<file path="config.mk">
export PLATFORM = ihp-sg13g2
export DESIGN_NAME = serial_subtractor_flat
export DESIGN_NICKNAME = d
export VERILOG_FILES = /design/src/rtl/serial_subtractor_pkg.sv /design/src/rtl/serial_subtractor_if.sv /design/src/rtl/serial_subtractor_full_subtractor.sv /design/src/rtl/serial_subtractor.sv /design/src/flat_wrapper.sv
export SDC_FILE = /design/constraint.sdc
export NUM_CORES = 1
export LEC_CHECK = 0
export CAP_MARGIN = 5
export CORE_MARGIN = 22
export CORE_UTILIZATION = 60
export DETAILED_ROUTE_END_ITERATION = 10
export DONT_BUFFER_PORTS = 1
export GPL_TIMING_DRIVEN = 0
export PLACE_DENSITY_LB_ADDON = 0.05
export SLEW_MARGIN = 10
export SYNTH_ARGS = -nofsm -noshare
export SYNTH_HDL_FRONTEND = slang
export SYNTH_SLANG_ARGS = --single-unit
</file>
<file path="constraint.sdc">
create_clock -name clk -period 1.1 [get_ports clk]
set_clock_uncertainty 0.1 [all_clocks]
set_input_delay 0.055 -clock clk [delete_from_list [all_inputs] [get_ports clk]]
set_output_delay 0.055 -clock clk [all_outputs]
set_load 0.02 [all_outputs]
</file>
<file path="src/rtl/serial_subtractor_pkg.sv">
// Shared definitions for the serial arithmetic blocks.
// Includes the controller state encoding and the default datapath width.
package serial_subtractor_pkg;

  localparam int WIDTH_DEFAULT = 8;

  typedef enum logic [1:0] {
    ST_IDLE = 2'd0,
    ST_RUN  = 2'd1,
    ST_DONE = 2'd2
  } state_t;

endpackage

</file>
<file path="src/rtl/serial_subtractor_if.sv">
// Operand/result bus for the serial subtractor.
//
// Handshake rules: a transfer happens on a rising clk edge where valid and
// ready are both 1. The operand side (in_valid, a, b, bin) is sampled only
// while in_ready is high. The result side (d, bout, ovf, zero) is held
// stable while out_valid is high and out_ready is low. Neither ready
// depends combinationally on its valid.
interface serial_subtractor_if
  import serial_subtractor_pkg::*;
#(
  parameter int WIDTH = WIDTH_DEFAULT
) ();

  logic             in_valid;
  logic             in_ready;
  logic [WIDTH-1:0] a;
  logic [WIDTH-1:0] b;
  logic             bin;
  logic             out_valid;
  logic             out_ready;
  logic [WIDTH-1:0] d;
  logic             bout;
  logic             ovf;
  logic             zero;

  // Producer/consumer side: drives operands and accepts results.
  modport master (
    output in_valid, a, b, bin, out_ready,
    input  in_ready, out_valid, d, bout, ovf, zero
  );

  // Subtractor side.
  modport slave (
    input  in_valid, a, b, bin, out_ready,
    output in_ready, out_valid, d, bout, ovf, zero
  );

endinterface

</file>
<file path="src/rtl/serial_subtractor_full_subtractor.sv">
// One-bit full-subtractor cell: d = a - b - bi, with the borrow out in bo.
// It is the mirror image of the 1-bit adder cell.
module full_subtractor (
  input  logic a,
  input  logic b,
  input  logic bi,
  output logic d,
  output logic bo
);

  assign d  = a ^ b ^ bi;
  assign bo = (~a & b) | (~a & bi) | (b & bi);

endmodule

</file>
<file path="src/rtl/serial_subtractor.sv">
// Bit-serial WIDTH-bit subtractor: D = A - B - Bin, one bit per clock, LSB first.
// The minuend register also collects the difference. Each cycle, the bit it
// consumes leaves the LSB and the new difference bit enters at the MSB.
// After WIDTH steps, that register holds the complete difference.
module serial_subtractor
  import serial_subtractor_pkg::*;
#(
  parameter  int WIDTH = WIDTH_DEFAULT,
  localparam int CNT_W = $clog2(WIDTH + 1)
) (
  input  logic                 clk,
  input  logic                 rst,
  serial_subtractor_if.slave   bus,
  output state_t               dbg_state
);

  state_t           state, state_nxt;
  logic [WIDTH-1:0] a_sr;
  logic [WIDTH-1:0] b_sr;
  logic             br;
  logic [CNT_W-1:0] cnt;
  logic [WIDTH-1:0] d_r;
  logic             bout_r;
  logic             ovf_r;
  logic             zero_r;

  logic             cell_d;
  logic             cell_bo;
  logic             last_bit;
  logic [WIDTH-1:0] d_next;

  full_subtractor u_cell (
    .a  (a_sr[0]),
    .b  (b_sr[0]),
    .bi (br),
    .d  (cell_d),
    .bo (cell_bo)
  );

  assign last_bit = (cnt == CNT_W'(WIDTH - 1));
  assign d_next   = {cell_d, a_sr[WIDTH-1:1]};

  // State register.
  always_ff @(posedge clk) begin
    if (rst) state <= ST_IDLE;
    else     state <= state_nxt;
  end

  // Next-state logic: accept in IDLE, step WIDTH times, and hold in DONE until the result is taken.
  always_comb begin
    state_nxt = state;
    case (state)
      ST_IDLE: if (bus.in_valid)  state_nxt = ST_RUN;
      ST_RUN:  if (last_bit)      state_nxt = ST_DONE;
      ST_DONE: if (bus.out_ready) state_nxt = ST_IDLE;
      default:                    state_nxt = ST_IDLE;
    endcase
  end

  // Datapath: operand capture, one cell step per RUN cycle, and a result/flag latch on the last bit.
  always_ff @(posedge clk) begin
    if (rst) begin
      a_sr   <= '0;
      b_sr   <= '0;
      br     <= 1'b0;
      cnt    <= '0;
      d_r    <= '0;
      bout_r <= 1'b0;
      ovf_r  <= 1'b0;
      zero_r <= 1'b0;
    end else begin
      case (state)
        ST_IDLE: begin
          if (bus.in_valid) begin
            a_sr <= bus.a;
            b_sr <= bus.b;
            br   <= bus.bin;
            cnt  <= '0;
          end
        end
        ST_RUN: begin
          a_sr <= d_next;
          b_sr <= b_sr >> 1;
          br   <= cell_bo;
          cnt  <= cnt + CNT_W'(1);
          if (last_bit) begin
            d_r    <= d_next;
            bout_r <= cell_bo;
            // br still holds the borrow into the MSB.
            ovf_r  <= br ^ cell_bo;
            zero_r <= ~|d_next;
          end
        end
        default: ;
      endcase
    end
  end

  assign bus.in_ready  = (state == ST_IDLE);
  assign bus.out_valid = (state == ST_DONE);
  assign bus.d         = d_r;
  assign bus.bout      = bout_r;
  assign bus.ovf       = ovf_r;
  assign bus.zero      = zero_r;
  assign dbg_state     = state;

endmodule

</file>
<file path="src/flat_wrapper.sv">
// flat-port wrapper written by rule: the top's interface ports become plain ports
module serial_subtractor_flat import serial_subtractor_pkg::*;
#(
  parameter  int WIDTH = WIDTH_DEFAULT,
  localparam int CNT_W = $clog2(WIDTH + 1)
)
  (clk, rst, dbg_state, bus_in_valid, bus_a, bus_b, bus_bin, bus_out_ready, bus_in_ready, bus_out_valid, bus_d, bus_bout, bus_ovf, bus_zero);
  serial_subtractor_if #(.WIDTH(WIDTH)) bus_i ();
  input  logic clk;
  input  logic rst;
  output state_t dbg_state;
  input wire logic [$bits(bus_i.in_valid)-1:0] bus_in_valid;
  input wire logic [$bits(bus_i.a)-1:0] bus_a;
  input wire logic [$bits(bus_i.b)-1:0] bus_b;
  input wire logic [$bits(bus_i.bin)-1:0] bus_bin;
  input wire logic [$bits(bus_i.out_ready)-1:0] bus_out_ready;
  output wire logic [$bits(bus_i.in_ready)-1:0] bus_in_ready;
  output wire logic [$bits(bus_i.out_valid)-1:0] bus_out_valid;
  output wire logic [$bits(bus_i.d)-1:0] bus_d;
  output wire logic [$bits(bus_i.bout)-1:0] bus_bout;
  output wire logic [$bits(bus_i.ovf)-1:0] bus_ovf;
  output wire logic [$bits(bus_i.zero)-1:0] bus_zero;
  assign bus_i.in_valid = bus_in_valid;
  assign bus_i.a = bus_a;
  assign bus_i.b = bus_b;
  assign bus_i.bin = bus_bin;
  assign bus_i.out_ready = bus_out_ready;
  assign bus_in_ready = bus_i.in_ready;
  assign bus_out_valid = bus_i.out_valid;
  assign bus_d = bus_i.d;
  assign bus_bout = bus_i.bout;
  assign bus_ovf = bus_i.ovf;
  assign bus_zero = bus_i.zero;
  serial_subtractor #(.WIDTH(WIDTH)) u_core (.clk(clk), .rst(rst), .bus(bus_i), .dbg_state(dbg_state));
endmodule
</file>
Word level (Yosys, flattened, before mapping)
Cells that the tools add are included.
Widths: inputs -> output; s select.

operators by class
  add/subtract/negate cells = 1
  multipliers = 0
  div/mod/pow operators = 0
  $lt $le $gt $ge = 0
  equal/unequal tests = 6
  shifts and indexed selects = 0
  mux-type cells = 12
  bitwise gates (word level) = 9
  reductions and logical operators = 7

operators by type and width
  operator             count
  $pmux 8 s2           2
  $mux 8               2
  $pmux 4 s2           1
  $reduce_or 8->1      1
  $mux 2               3
  $pmux 2 s3           1
  $add 4x1->4 const B  1
  $eq 4x3->1 const B   1
  $mux 4               1
  $ne 2x2->1 const B   2
  $reduce_and 2->1     2
  $and 1x1->1          3
  $reduce_and 3->1     1
  $xor 1x1->1          3
  $eq 2x1->1 const B   1
  $eq 2x2->1 const B   1
  $logic_not 2->1      1
  $ne 2x1->1 const B   1
  $or 1x1->1           2
  $pmux 1 s2           1
  $reduce_bool 2->1    1
  $logic_not 1->1      1
  $mux 1               1
  $not 1->1            1

word-level totals
  register bits after elaboration = 34
  latch bits = 0
  RAM bits = 0
  memory bits (read-only) = 0
  input bits = 21
  output and inout bits = 15
  word-level logic and storage cells = 44
  memories = 0

Longest topological paths before layout
Gate-level depths: netlist of the first run.

  depth after elaboration = 5
  depth in mapped cells = 6
  depth with buffers taken out = 4

By module
A second synthesis of the first run with hierarchy kept.

unflattened totals
  cells, all modules = 187
  area, all modules = 3231.4 µm²

by module, submodules not included
  module             instances  cells each  area each (µm²)
  serial_subtractor  1          182         3171.5
  full_subtractor    1          5           59.9

Least setup slack after synthesis of the first run
Ideal clock, no wire load.

  path type = flip-flop to flip-flop
  from = register u_core.state[0] (netlist: u_core.dbg_state[0])
  to = register u_core.d_r[0] (netlist: u_core.bus.d[0])
  library setup time = 126 ps
  arrival time = 859 ps
  slack = 15 ps
  stages on the path, launching flop included = 7
  buffers on the path = 2
  clock period less this slack = 1085 ps
  cells stage by stage = dfrbpq_1 -> nand2b_1 -> buf_8 -> or3_2 -> buf_8 -> nand2_1 -> a21oi_1

on the way
  longest elaborated chain between the ends = 2

RTL lines
  element                     RTL line                 source
  start: declaration          serial_subtractor.sv:17  state_t state, state_nxt;
  start signal: assignment    serial_subtractor.sv:46  else state <= state_nxt;
  $eq 2x1->1                  serial_subtractor.sv:72  case (state)
  $reduce_and 2->1 (no line)  -
  end signal: assignment      serial_subtractor.sv:87  d_r <= d_next;
  end: declaration            serial_subtractor.sv:22  logic [WIDTH-1:0] d_r;

Every way passes these cells.
A chain may end at the register's enable or synchronous reset.

Worst setup path in the final report of the first run
  from = register u_core.state[1] (netlist: u_core.dbg_state[1])
  to = register u_core.zero_r (netlist: u_core.bus.zero)

on the way
  longest elaborated chain between the ends = 2

RTL lines
  element                     RTL line                 source
  $eq 2x1->1                  serial_subtractor.sv:72
  $reduce_and 2->1 (no line)  -
  end signal: assignment      serial_subtractor.sv:91  zero_r <= ~|d_next;
  end: declaration            serial_subtractor.sv:25  logic zero_r;

Every way passes these cells.

==> results of run 1 <==
[routing by layer]
layer / global-route usage (%) / part of all wire, %
Metal3: 9.91 / 40
Metal4: 0 / 6.3
Metal2: 18.8 / 54
Metal5: 0 / 0
[path summary, 6_finish.rpt]
check / startpoint / end / depth (start not counted)
worst min-delay path: bus_in_valid / u_core.a_sr[1] / 5
worst max-delay path: u_core.dbg_state[1] / u_core.bus.zero / 7
worst min register to register: u_core.b_sr[7] / u_core.b_sr[7] / 2
worst max register to register: u_core.dbg_state[1] / u_core.bus.zero / 7
[flip-flops by register name, summed over array words and instances (netlist names)]
name	cells
u_core.a_sr	8
u_core.b_sr	8
u_core.br	1
u_core.bus.bout	1
u_core.bus.d	8
u_core.bus.ovf	1
u_core.bus.zero	1
u_core.cnt	4
u_core.dbg_state	2
[layout by cell type (no fill, tap or decap)]
cell type / n
nor3_2: 13
or3_2: 1
buf_8: 11
a21oi_1: 1
buf_16: 6
buf_4: 11
nand2_2: 15
a21o_1: 1
inv_1: 8
nor3_1: 6
nand4_1: 1
nor2_1: 24
buf_2: 3
or2_1: 2
xnor2_1: 2
a22oi_1: 5
o21ai_1: 5
inv_2: 1
nor2_2: 13
dlygate4sd3_1: 20
and2_1: 3
tiehi: 34
mux2_1: 16
nand3_1: 3
nand2_1: 4
nor4_1: 1
dfrbpq_2: 2
nand2b_1: 5
dfrbpq_1: 32
buf_1: 17
nor2b_1: 3
a21oi_2: 13
[metrics by stage]
| stage | power [mW] | area [µm²] | hold WS, ns | setup WS, ns |
|---|---|---|---|---|
| 2_1_floorplan | 1.95 | 3420 | 0.0693 | 0.0149 |
| 3_3_place_gp | 1.98 | 3420 | 0.0781 | -0.145 |
| 3_5_place_dp | 2.00 | 3490 | 0.0827 | -0.537 |
| 4_1_cts | 2.70 | 4310 | 0.0243 | -0.141 |
| 5_1_grt | 2.87 | 4720 | 0.143 | -0.176 |
| 6_report | 2.79 | 4720 | 0.114 | -0.144 |
[power breakdown]
group          internal [mW]  total [mW]  switching, mW
clock network          0.316       0.624          0.308
logic                  0.212       0.383          0.171
registers               1.74        1.78         0.0424
[worst min-delay path: stages]
cell and delay [ns]:
inv_1 0.04, a21oi_2 0.12, buf_1 0.09, nor2_1 0.06, nor3_1 0.05
[cells by family (layout without fill, tap and decap cells)]
group	after synthesis	count (layout)	synth area share [%]
other cells	1	34	0.228
flops	34	34	52.3
compound gates	25	25	7.52
xor+xnor	2	2	0.912
simple gates	94	94	24.3
buf+inv	15	77	5.53
mux	16	16	9.12
[area by class of cell]
class	instances	area (µm²)
inverter	3	18.1
buffer	12	201
fill	129	484
clock inverter	6	32.7
sequential	34	1670
multi-input combinational	137	1590
clock buffer	9	131
timing repair buffer	47	836
tie	34	247
[what timing repair did]
item / in CTS / in global routing
hold endpoints to repair: 19 / 0
hold buffers: 20 / 0
pin swaps: 11 / 20
endpoints found under the setup margin: 32 / 34
resized for setup: 43 / 53
setup buffers: 10 / 8
==> metrics, run 1 <==
measured slew at the worst slew-check pin 0.279 ns; area leader, netlist dfrbpq_1; core area between 0.005 and 0.006 mm²; Die X 117 µm; Placed Instances 230; antenna cells 0; WP buf/inv 3; DRT antenna net count 0; final setup fails 27; result of the run complete, but fails checks; failing checks negative setup slack; largest net degree at the start of global routing 9; top-count cell post-synth nor2_1; dominant synthesized flop cell dfrbpq_1; worst setup margin -0.144 ns; # Taps 0; TNS Setup -2.45 ns; share of cells above drive strength 1 31.6%; DPL Wire Length 4760 µm; # clock sinks 34; Pwr Density 591 mW/mm²; fin. max-slew vios 0; Iter 0 DRT Violations 119; Area growth syn-to-layout 48.3%; Largest stage delay, worst path 0.25 ns; Non-Filler Instances 282; Tightest Hold Check Type input port to register; initial antenna violation count 0; max_cap viols 0; CP max stage cell dfrbpq_2; nets 299; DRC viols 0; Final Hold Vio Count 0; # port buffers 0; gp weighted congestion 0.499; clock root buffer buf_4; pins over their fanout limit 0; fin crit period ~1.2 ns; Yosys warning count 1; Metal4 wire len 475 µm; Die Ht about 120 µm; syn avg cell area around 17 µm²; drt pass-1 iters 4; Max Clock Freq 804 MHz; Worst Path Required 1.09 ns; Synth top area share 52.3%; Worst-Skew Late Latency between 0.2 and 0.25 ns; crit end category register; Static Leak 81.7 nW; worst-path maximum fanout 8; CP delay by family, top simple AND/OR/NAND/NOR gates; Rel. slew slack 88.9%; top cells by area, synth dfrbpq_1 (52%), mux2_1 (9.1%), nor2_1 (8.4%); flop-to-flop setup slack -0.14 ns; CP arrival roughly 1.2 ns; CTS Buf Count 9; first-pass GRT wire length 10400 µm; startpoint types register; Seq/Total Area, Yosys 52.3%; vias in the first global route ~1600; die footprint 0.0136 mm²; synthesized area 0.00318 mm²; CP cell instances nand2b_1 -> buf_8 -> buf_16 -> nor3_2 -> buf_2 -> nand4_1 -> o21ai_1; via count about 1700; Rows 19; Mapped Cells roughly 190; Netlist cell types 24; Clock transition at path regs 0.04 ns; routed wl Metal3 3010 µm; drt wl/cell between 20 and 30 µm; Vias/cell 5.89; starting density of the core 61.1%; unrepaired setup endpoints after global routing yes; number of synthesized register bits 34; clk buf depth 2; gr ovfl total 0; # H-tree levels 3; critical path class register to register; top cells by count, synth nor2_1 (37), dfrbpq_1 (34), nand2_1 (19); io pins 36; final worst-path cycle share 113%; Worst IR Drop VDD 4.87 mV; Post-Route WL approximately 7500 µm; wl on Metal2 4060 µm; CTS tree built; final core occ 90.7%; overall routing resource usage ~6.9%
(Power assumes the default switching activity.)
==> run 2: changes to the inputs <==
--- a/config.mk
+++ b/config.mk
@@ -11,7 +11,7 @@
 export DETAILED_ROUTE_END_ITERATION = 10
 export DONT_BUFFER_PORTS = 1
 export GPL_TIMING_DRIVEN = 0
-export PLACE_DENSITY_LB_ADDON = 0.05
+export PLACE_DENSITY = 0.75
 export SLEW_MARGIN = 10
 export SYNTH_ARGS = -nofsm -noshare
 export SYNTH_HDL_FRONTEND = slang
==> run 2 against run 1 <==
The flow still finishes with violations (negative setup slack). Non-clock buffer count fell by 10. Routed wire length rose by 3.7%. First-iteration DRC count fell by 13%. Clock power rose by 1%. Utilization fell by 4.3 points. Die area did not move. Design area fell by 4.7%. Sequential power barely moved. Largest power group unchanged.
==> metrics, run 2 (synthesis results as in run 1) <==
result of the run complete, but fails checks; failing checks negative setup slack; unrepaired setup endpoints after global routing yes; measured slew at the worst slew-check pin 0.258 ns (-0.0205 ns); io pins 36 (unchanged); CTS Buf Count 9 (unchanged); Rows 19 (unchanged); fin. max-slew vios 0 (unchanged); final core occ 86.4% (-4.3 points); drt pass-1 iters 4 (unchanged); max_cap viols 0 (unchanged); CP max stage cell dfrbpq_2; Metal2 track demand over resource 21.2% (+2.4 points); vias in the first global route 1627 (+2.8%); final setup fails 30 (+11%); gr ovfl total 0 (unchanged); gp weighted congestion 0.499 (about the same); largest net degree at the start of global routing 9 (unchanged); most frequent cells in the layout tiehi (34), dfrbpq_1 (32), nor2_1 (26); Final Cell Area 0.00450 mm² (-4.7%); first-pass GRT wire length 11200 µm (+7.6%); Placed Instances 230 (unchanged); Metal4 wire len 441 µm (-7.2%); final worst-path cycle share 118% (+5.2 points); Worst IR Drop VDD 5.38 mV (+11%); # Taps 0 (unchanged); Most Crowded Layer GR Metal2; Seq. cell area 0.00167 mm² (unchanged); worst hold start bus_in_valid; Crit Reg-Reg Endpoint u_core.bus.d[7]; CP cell instances nand2b_1 -> buf_8 -> buf_16 -> or3_2 -> buf_8 -> buf_16 -> nand2_1 -> a21oi_1; Area growth syn-to-layout 41.3%; Pwr Density 615 mW/mm² (+4.2%); critical path class register to register; Final Hold Vio Count 0 (unchanged); Post-Route WL 7830 µm (+3.7%); Worst Path Required 1.10 ns (about the same); initial antenna violation count 0 (unchanged); DRT antenna net count 0 (unchanged); cell depth of the worst flop-to-flop path 8 (+1); Static Leak 84.7 nW (+3.7%); worst setup margin -0.201 ns (-0.0568 ns); WP buf/inv 4 (+1); hold path depth 5 (unchanged); Clock transition at path regs 0.04 ns (about the same); fillers 170 (+32%); overall routing resource usage 7.51% (+0.63 points); Metal3 Use GR 10.3% (+0.39 points); # port buffers 0 (unchanged); # H-tree levels 3 (unchanged); CP arrival 1.30 ns (+0.07 ns); Non-Filler Instances 272 (-3.5%); worst-path maximum fanout 8 (unchanged); Worst R2R Start u_core.dbg_state[1]; routed wl Metal3 3000 µm (-0.43%); Die Ht 117 µm (unchanged); DRC viols 0 (unchanged); Worst-Skew Late Latency 0.23 ns (about the same); Rel. slew slack 89.7% (+0.82 points); flop-to-flop setup slack -0.20 ns (-0.06 ns); core area 0.00521 mm² (unchanged); startpoint types register; CTS tree built; most common cell after layout, fill and taps aside tiehi; pins over their fanout limit 0 (unchanged); via count 1664 (+0.12%); drt wl/cell 28.8 µm (+7.6%); # clock sinks 34 (unchanged); Vias/cell 6.12 (+3.8%); starting density of the core 61.1% (unchanged); Max Clock Freq 769 MHz (-4.4%); Largest stage delay, worst path 0.25 ns (about the same); clk buf depth 2 (unchanged); die footprint 0.0136 mm² (unchanged); antenna cells 0 (unchanged); Die X 117 µm (unchanged); Iter 0 DRT Violations 103 (-13%); fin crit period 1.30 ns (+0.0568 ns); crit end category register; clock root buffer buf_4; area of the multi-input gates 0.00152 mm² (-4.5%); DPL Wire Length 4860 µm (+2.1%); CP delay by family, top simple AND/OR/NAND/NOR gates; GRT Metal4 Usage 0% (unchanged); nets 289 (-3.3%); Tightest Hold Check Type input port to register; dpl cell area 0.00349 mm² (unchanged); wl on Metal2 4390 µm (+8.1%); share of cells above drive strength 1 25.4% (-6.2 points); total power 2.77 mW (-0.75%); Fin Hold WS 0.0860 ns (-0.0284 ns); hold path endpoint u_core.a_sr[5]
[run 2: cell count changes in the layout (fill, tap and decap cells not counted), moves of 5 or more]
cell / change
nand2_2: -6
a21oi_2: -5
nand2_1: +6
buf_1: -5
a21oi_1: +5
[run 2: cell type report]
class / count / area share [%]
plain buffers: 11 / 3.99
repair buffers: 38 / 15.7
clock buffers: 9 / 2.90
flip-flops and latches: 34 / 37.1
tie cells: 34 / 5.49
clock inverters: 6 / 0.726
inverters: 3 / 0.403
multi-input cells: 137 / 33.7
[run 2: report_power, final]
group / internal, mW / switching, mW
Sequential: 1.74 / 0.0414
Clock: 0.316 / 0.316
Combinational: 0.190 / 0.165
[run 2: worst max-delay path by stage]
stage	end	start	slack (ns)	cells past startpoint
6_report	u_core.bus.d[7]	u_core.dbg_state[1]	-0.20	8
2_1_floorplan	u_core.bus.d[0]	u_core.dbg_state[0]	0.01	6
3_3_place_gp	u_core.b_sr[4]	u_core.dbg_state[0]	-0.14	5
5_1_grt	u_core.bus.d[7]	u_core.dbg_state[0]	-0.26	8
4_1_cts	u_core.bus.ovf	u_core.dbg_state[1]	-0.13	8
3_5_place_dp	u_core.b_sr[6]	u_core.dbg_state[1]	-0.58	8
[run 2: timing repair]
item                                    CTS  global route
pin swaps                                13            10
hold endpoints to repair                 19             0
gates resized for setup                  51            21
endpoints found under the setup margin   34            34
gates cloned                              0             0
hold buffers                             20             0
setup buffers                             8             0
[run 2: worst reg2reg max path: stages, from the launching register on]
cell	delay, ns
dfrbpq_2	0.25
nand2b_1	0.14
buf_8	0.11
buf_16	0.07
or3_2	0.19
buf_8	0.10
buf_16	0.08
nand2_1	0.05
a21oi_1	0.08
[run 2: routing by layer]
metal | up-vias | part of all wire [%]
Metal1 | 791 | -
Metal3 | 73 | 38
Metal4 | 0 | 5.6
Metal2 | 800 | 56
Metal5 | - | 0
[run 2: metrics by stage]
step	setup TNS (ns)	setup WS (ns)
floorplan	0	0.0149
global placement	-2.89	-0.145
detailed placement	-12.70	-0.576
CTS	-2.50	-0.131
global route	-5.01	-0.257
finish	-3.06	-0.201
==> run 3: changes to the inputs <==
--- a/config.mk
+++ b/config.mk
@@ -6,6 +6,7 @@
 export NUM_CORES = 1
 export LEC_CHECK = 0
 export CAP_MARGIN = 5
+export CORE_ASPECT_RATIO = 0.9
 export CORE_MARGIN = 22
 export CORE_UTILIZATION = 60
 export DETAILED_ROUTE_END_ITERATION = 10
==> run 3 against run 2 <==
The run still ends with negative setup slack unresolved. Register-to-register slack is essentially flat. Fmax increased by 0.55%. Largest cell class unchanged. Die area hardly changed. Global-route usage up 0.32 points. Sequential share of layout area is 0.46 points lower. Count of clock-buffer cells in the layout unchanged. Utilization grew 1.3 points. Critical endpoint is now u_core.bus.zero. Combinational power is 2% lower. Routed wire length is 1.0% lower. Via count rose by 1.2%. Design area up 1.3%. First-iteration DRC count is 92% higher.
==> metrics, run 3 (synthesis results as in run 1) <==
fin crit period 1.29 ns (-0.00710 ns); Post-Route WL 7750 µm (-1.0%); Placed Instances 230 (unchanged); wl on Metal2 4070 µm (-7.2%); clock root buffer buf_4; CP max stage cell dfrbpq_2; share of cells above drive strength 1 27.4% (+2.0 points); Iter 0 DRT Violations 198 (+92%); unrepaired setup endpoints after global routing yes; crit end category register; Pwr Density 603 mW/mm² (-2.0%); # Taps 0 (unchanged); failing checks negative setup slack; gp weighted congestion 0.491 (-1.5%); switching share of power 18.3% (-0.54 points); Static Leak 87.6 nW (+3.4%); final worst-path cycle share 118% (-0.65 points); DPL Wire Length 4610 µm (-5.2%); drt wl/cell 27.6 µm (-4.2%); DRT antenna net count 0 (unchanged); routed wl Metal3 2920 µm (-2.7%); starting density of the core 61.3% (+0.15 points); via count 1684 (+1.2%); Rows 18 (-1); flop-to-flop setup slack -0.19 ns (about the same); Reg power frac 64.9% (+0.6 points); Worst Path Required 1.08 ns (-0.02 ns); pins over their fanout limit 0 (unchanged); critical path class register to register; gr ovfl total 0 (unchanged); Vias/cell 5.99 (-2.0%); worst setup path start u_core.dbg_state[1]; final setup fails 30 (unchanged); overall routing resource usage 7.83% (+0.32 points); core area 0.00519 mm² (-0.24%); most common cell after layout, fill and taps aside tiehi; Fin Hold WS 0.120 ns (+0.0337 ns); antenna cells 0 (unchanged); switching power 504 µW (-3.6%); Tightest Hold Check Type input port to register; largest net degree at the start of global routing 9 (unchanged); Die Ht 113 µm (-3.2%); result of the run complete, but fails checks; CP arrival 1.27 ns (-0.03 ns); CTS tree built; total power 2.75 mW (-0.76%); Max Clock Freq 773 MHz (+0.55%); clk buf depth 2 (unchanged); fin. max-slew vios 0 (unchanged); startpoint types register; max_cap viols 0 (unchanged); Rel. slew slack 88.4% (-1.3 points); Combinational Power Share 12.7% (about the same); io pins 36 (unchanged); DRC viols 0 (unchanged); internal power 2.24 mW (-0.10%); die footprint 0.0137 mm² (about the same); Critical Path Sink u_core.bus.zero; # clock sinks 34 (unchanged); Seq. cell area 0.00167 mm² (unchanged); Area growth syn-to-layout 43.1%; # H-tree levels 3 (unchanged); drt pass-1 iters 4 (unchanged); cell depth of the worst flop-to-flop path 7 (-1); Largest stage delay, worst path 0.25 ns (about the same); clock power share 22.4% (-0.4 points); worst setup margin -0.194 ns (+0.00711 ns); Clock transition at path regs 0.04 ns (about the same); worst-path maximum fanout 8 (unchanged); # port buffers 0 (unchanged); Die X 121 µm (+3.4%); Metal4 wire len 709 µm (+61%); Non-Filler Instances 281 (+3.3%); initial antenna violation count 0 (unchanged); vias in the first global route 1673 (+2.8%); CTS Buf Count 9 (unchanged); Worst IR Drop VDD 7.23 mV (+34%); Final Cell Area 0.00455 mm² (+1.3%); Worst R2R Start u_core.dbg_state[1]; measured slew at the worst slew-check pin 0.290 ns (+0.0318 ns); Final Hold Vio Count 0 (unchanged); Crit Reg-Reg Endpoint u_core.bus.zero; fillers 139 (-18%); dpl cell area 0.00349 mm² (unchanged); Worst-Skew Late Latency 0.21 ns (-0.02 ns); first-pass GRT wire length 11500 µm (+3.4%); most frequent cells in the layout tiehi (34), dfrbpq_1 (32), nor2_1 (31); nets 298 (+3.1%); CP cell instances nand2b_2 -> buf_8 -> buf_16 -> nor3_2 -> buf_2 -> nand4_1 -> o21ai_1; area of the multi-input gates 0.00152 mm² (+0.48%)
## run 3: cell types whose count changed in the layout (fill, tap and decap cells not counted), moves of 2 or more
cell / delta
a21oi_1: -4
buf_8: -2
a21oi_2: +4
buf_2: +9
nor2_1: +5
buf_1: +2
nor2_2: -5
## run 3: metrics by stage
step           worst slack (ns)  setup TNS, ns  utilization, %
2_1_floorplan            0.0149              0               -
6_report                 -0.194          -2.89            87.7
3_3_place_gp             -0.148          -2.83            65.9
5_1_grt                  -0.242          -4.59            87.7
4_1_cts                  -0.125          -2.28            83.6
3_5_place_dp             -0.583         -12.91            67.3
## run 3: power by group through the flow
stage / combinational [mW] / clock [mW] / sequential (mW)
floorplan: 0.167 / 0 / 1.78
global placement: 0.192 / 0 / 1.79
detailed placement: 0.208 / 0 / 1.79
CTS: 0.289 / 0.621 / 1.78
global route: 0.375 / 0.676 / 1.79
finish: 0.349 / 0.615 / 1.78
## run 3: timing repair
action / CTS / global route
resized for setup: 47 / 27
gates cloned: 0 / 0
setup endpoints to repair: 32 / 32
hold buffers: 20 / 0
setup buffers: 9 / 8
endpoints found under the hold margin: 19 / 0
pin swaps: 12 / 15
## run 3: cell type report
cell class                 instances  area share, %
sequential                        34           36.7
multi-input combinational        137           33.4
timing repair buffer              46           17.0
tie                               34           5.42
buffer                            12           3.51
clock buffer                       9           2.87
clock inverter                     6          0.717
inverter                           3          0.398
## run 3: worst min-delay path by stage
stage                 start              to  slack [ns]  cells after the start
2_1_floorplan      bus_b[7]  u_core.b_sr[7]        0.07                      2
3_3_place_gp       bus_b[7]  u_core.b_sr[7]        0.08                      2
3_5_place_dp       bus_b[7]  u_core.b_sr[7]        0.08                      2
4_1_cts        bus_in_valid  u_core.a_sr[2]        0.02                      4
5_1_grt        bus_in_valid  u_core.a_sr[4]        0.12                      5
6_report       bus_in_valid  u_core.a_sr[4]        0.12                      5
## run 3: routing by layer
layer	vias to the layer above	global-route usage, %	part of all wire, %
Metal2	769	21.8	53
Metal5	-	0	0.66
Metal4	5	0.179	9.1
Metal1	811	-	-
Metal3	99	10.9	38
## run 3: critical path: cells and delay by family, from the launching register on
kind	cells	cell delay, ns
buffers and inverters	3	0.28
flip-flops	1	0.25
AND/OR/NAND/NOR	3	0.41
AO/OA/AOI/OAI	1	0.12
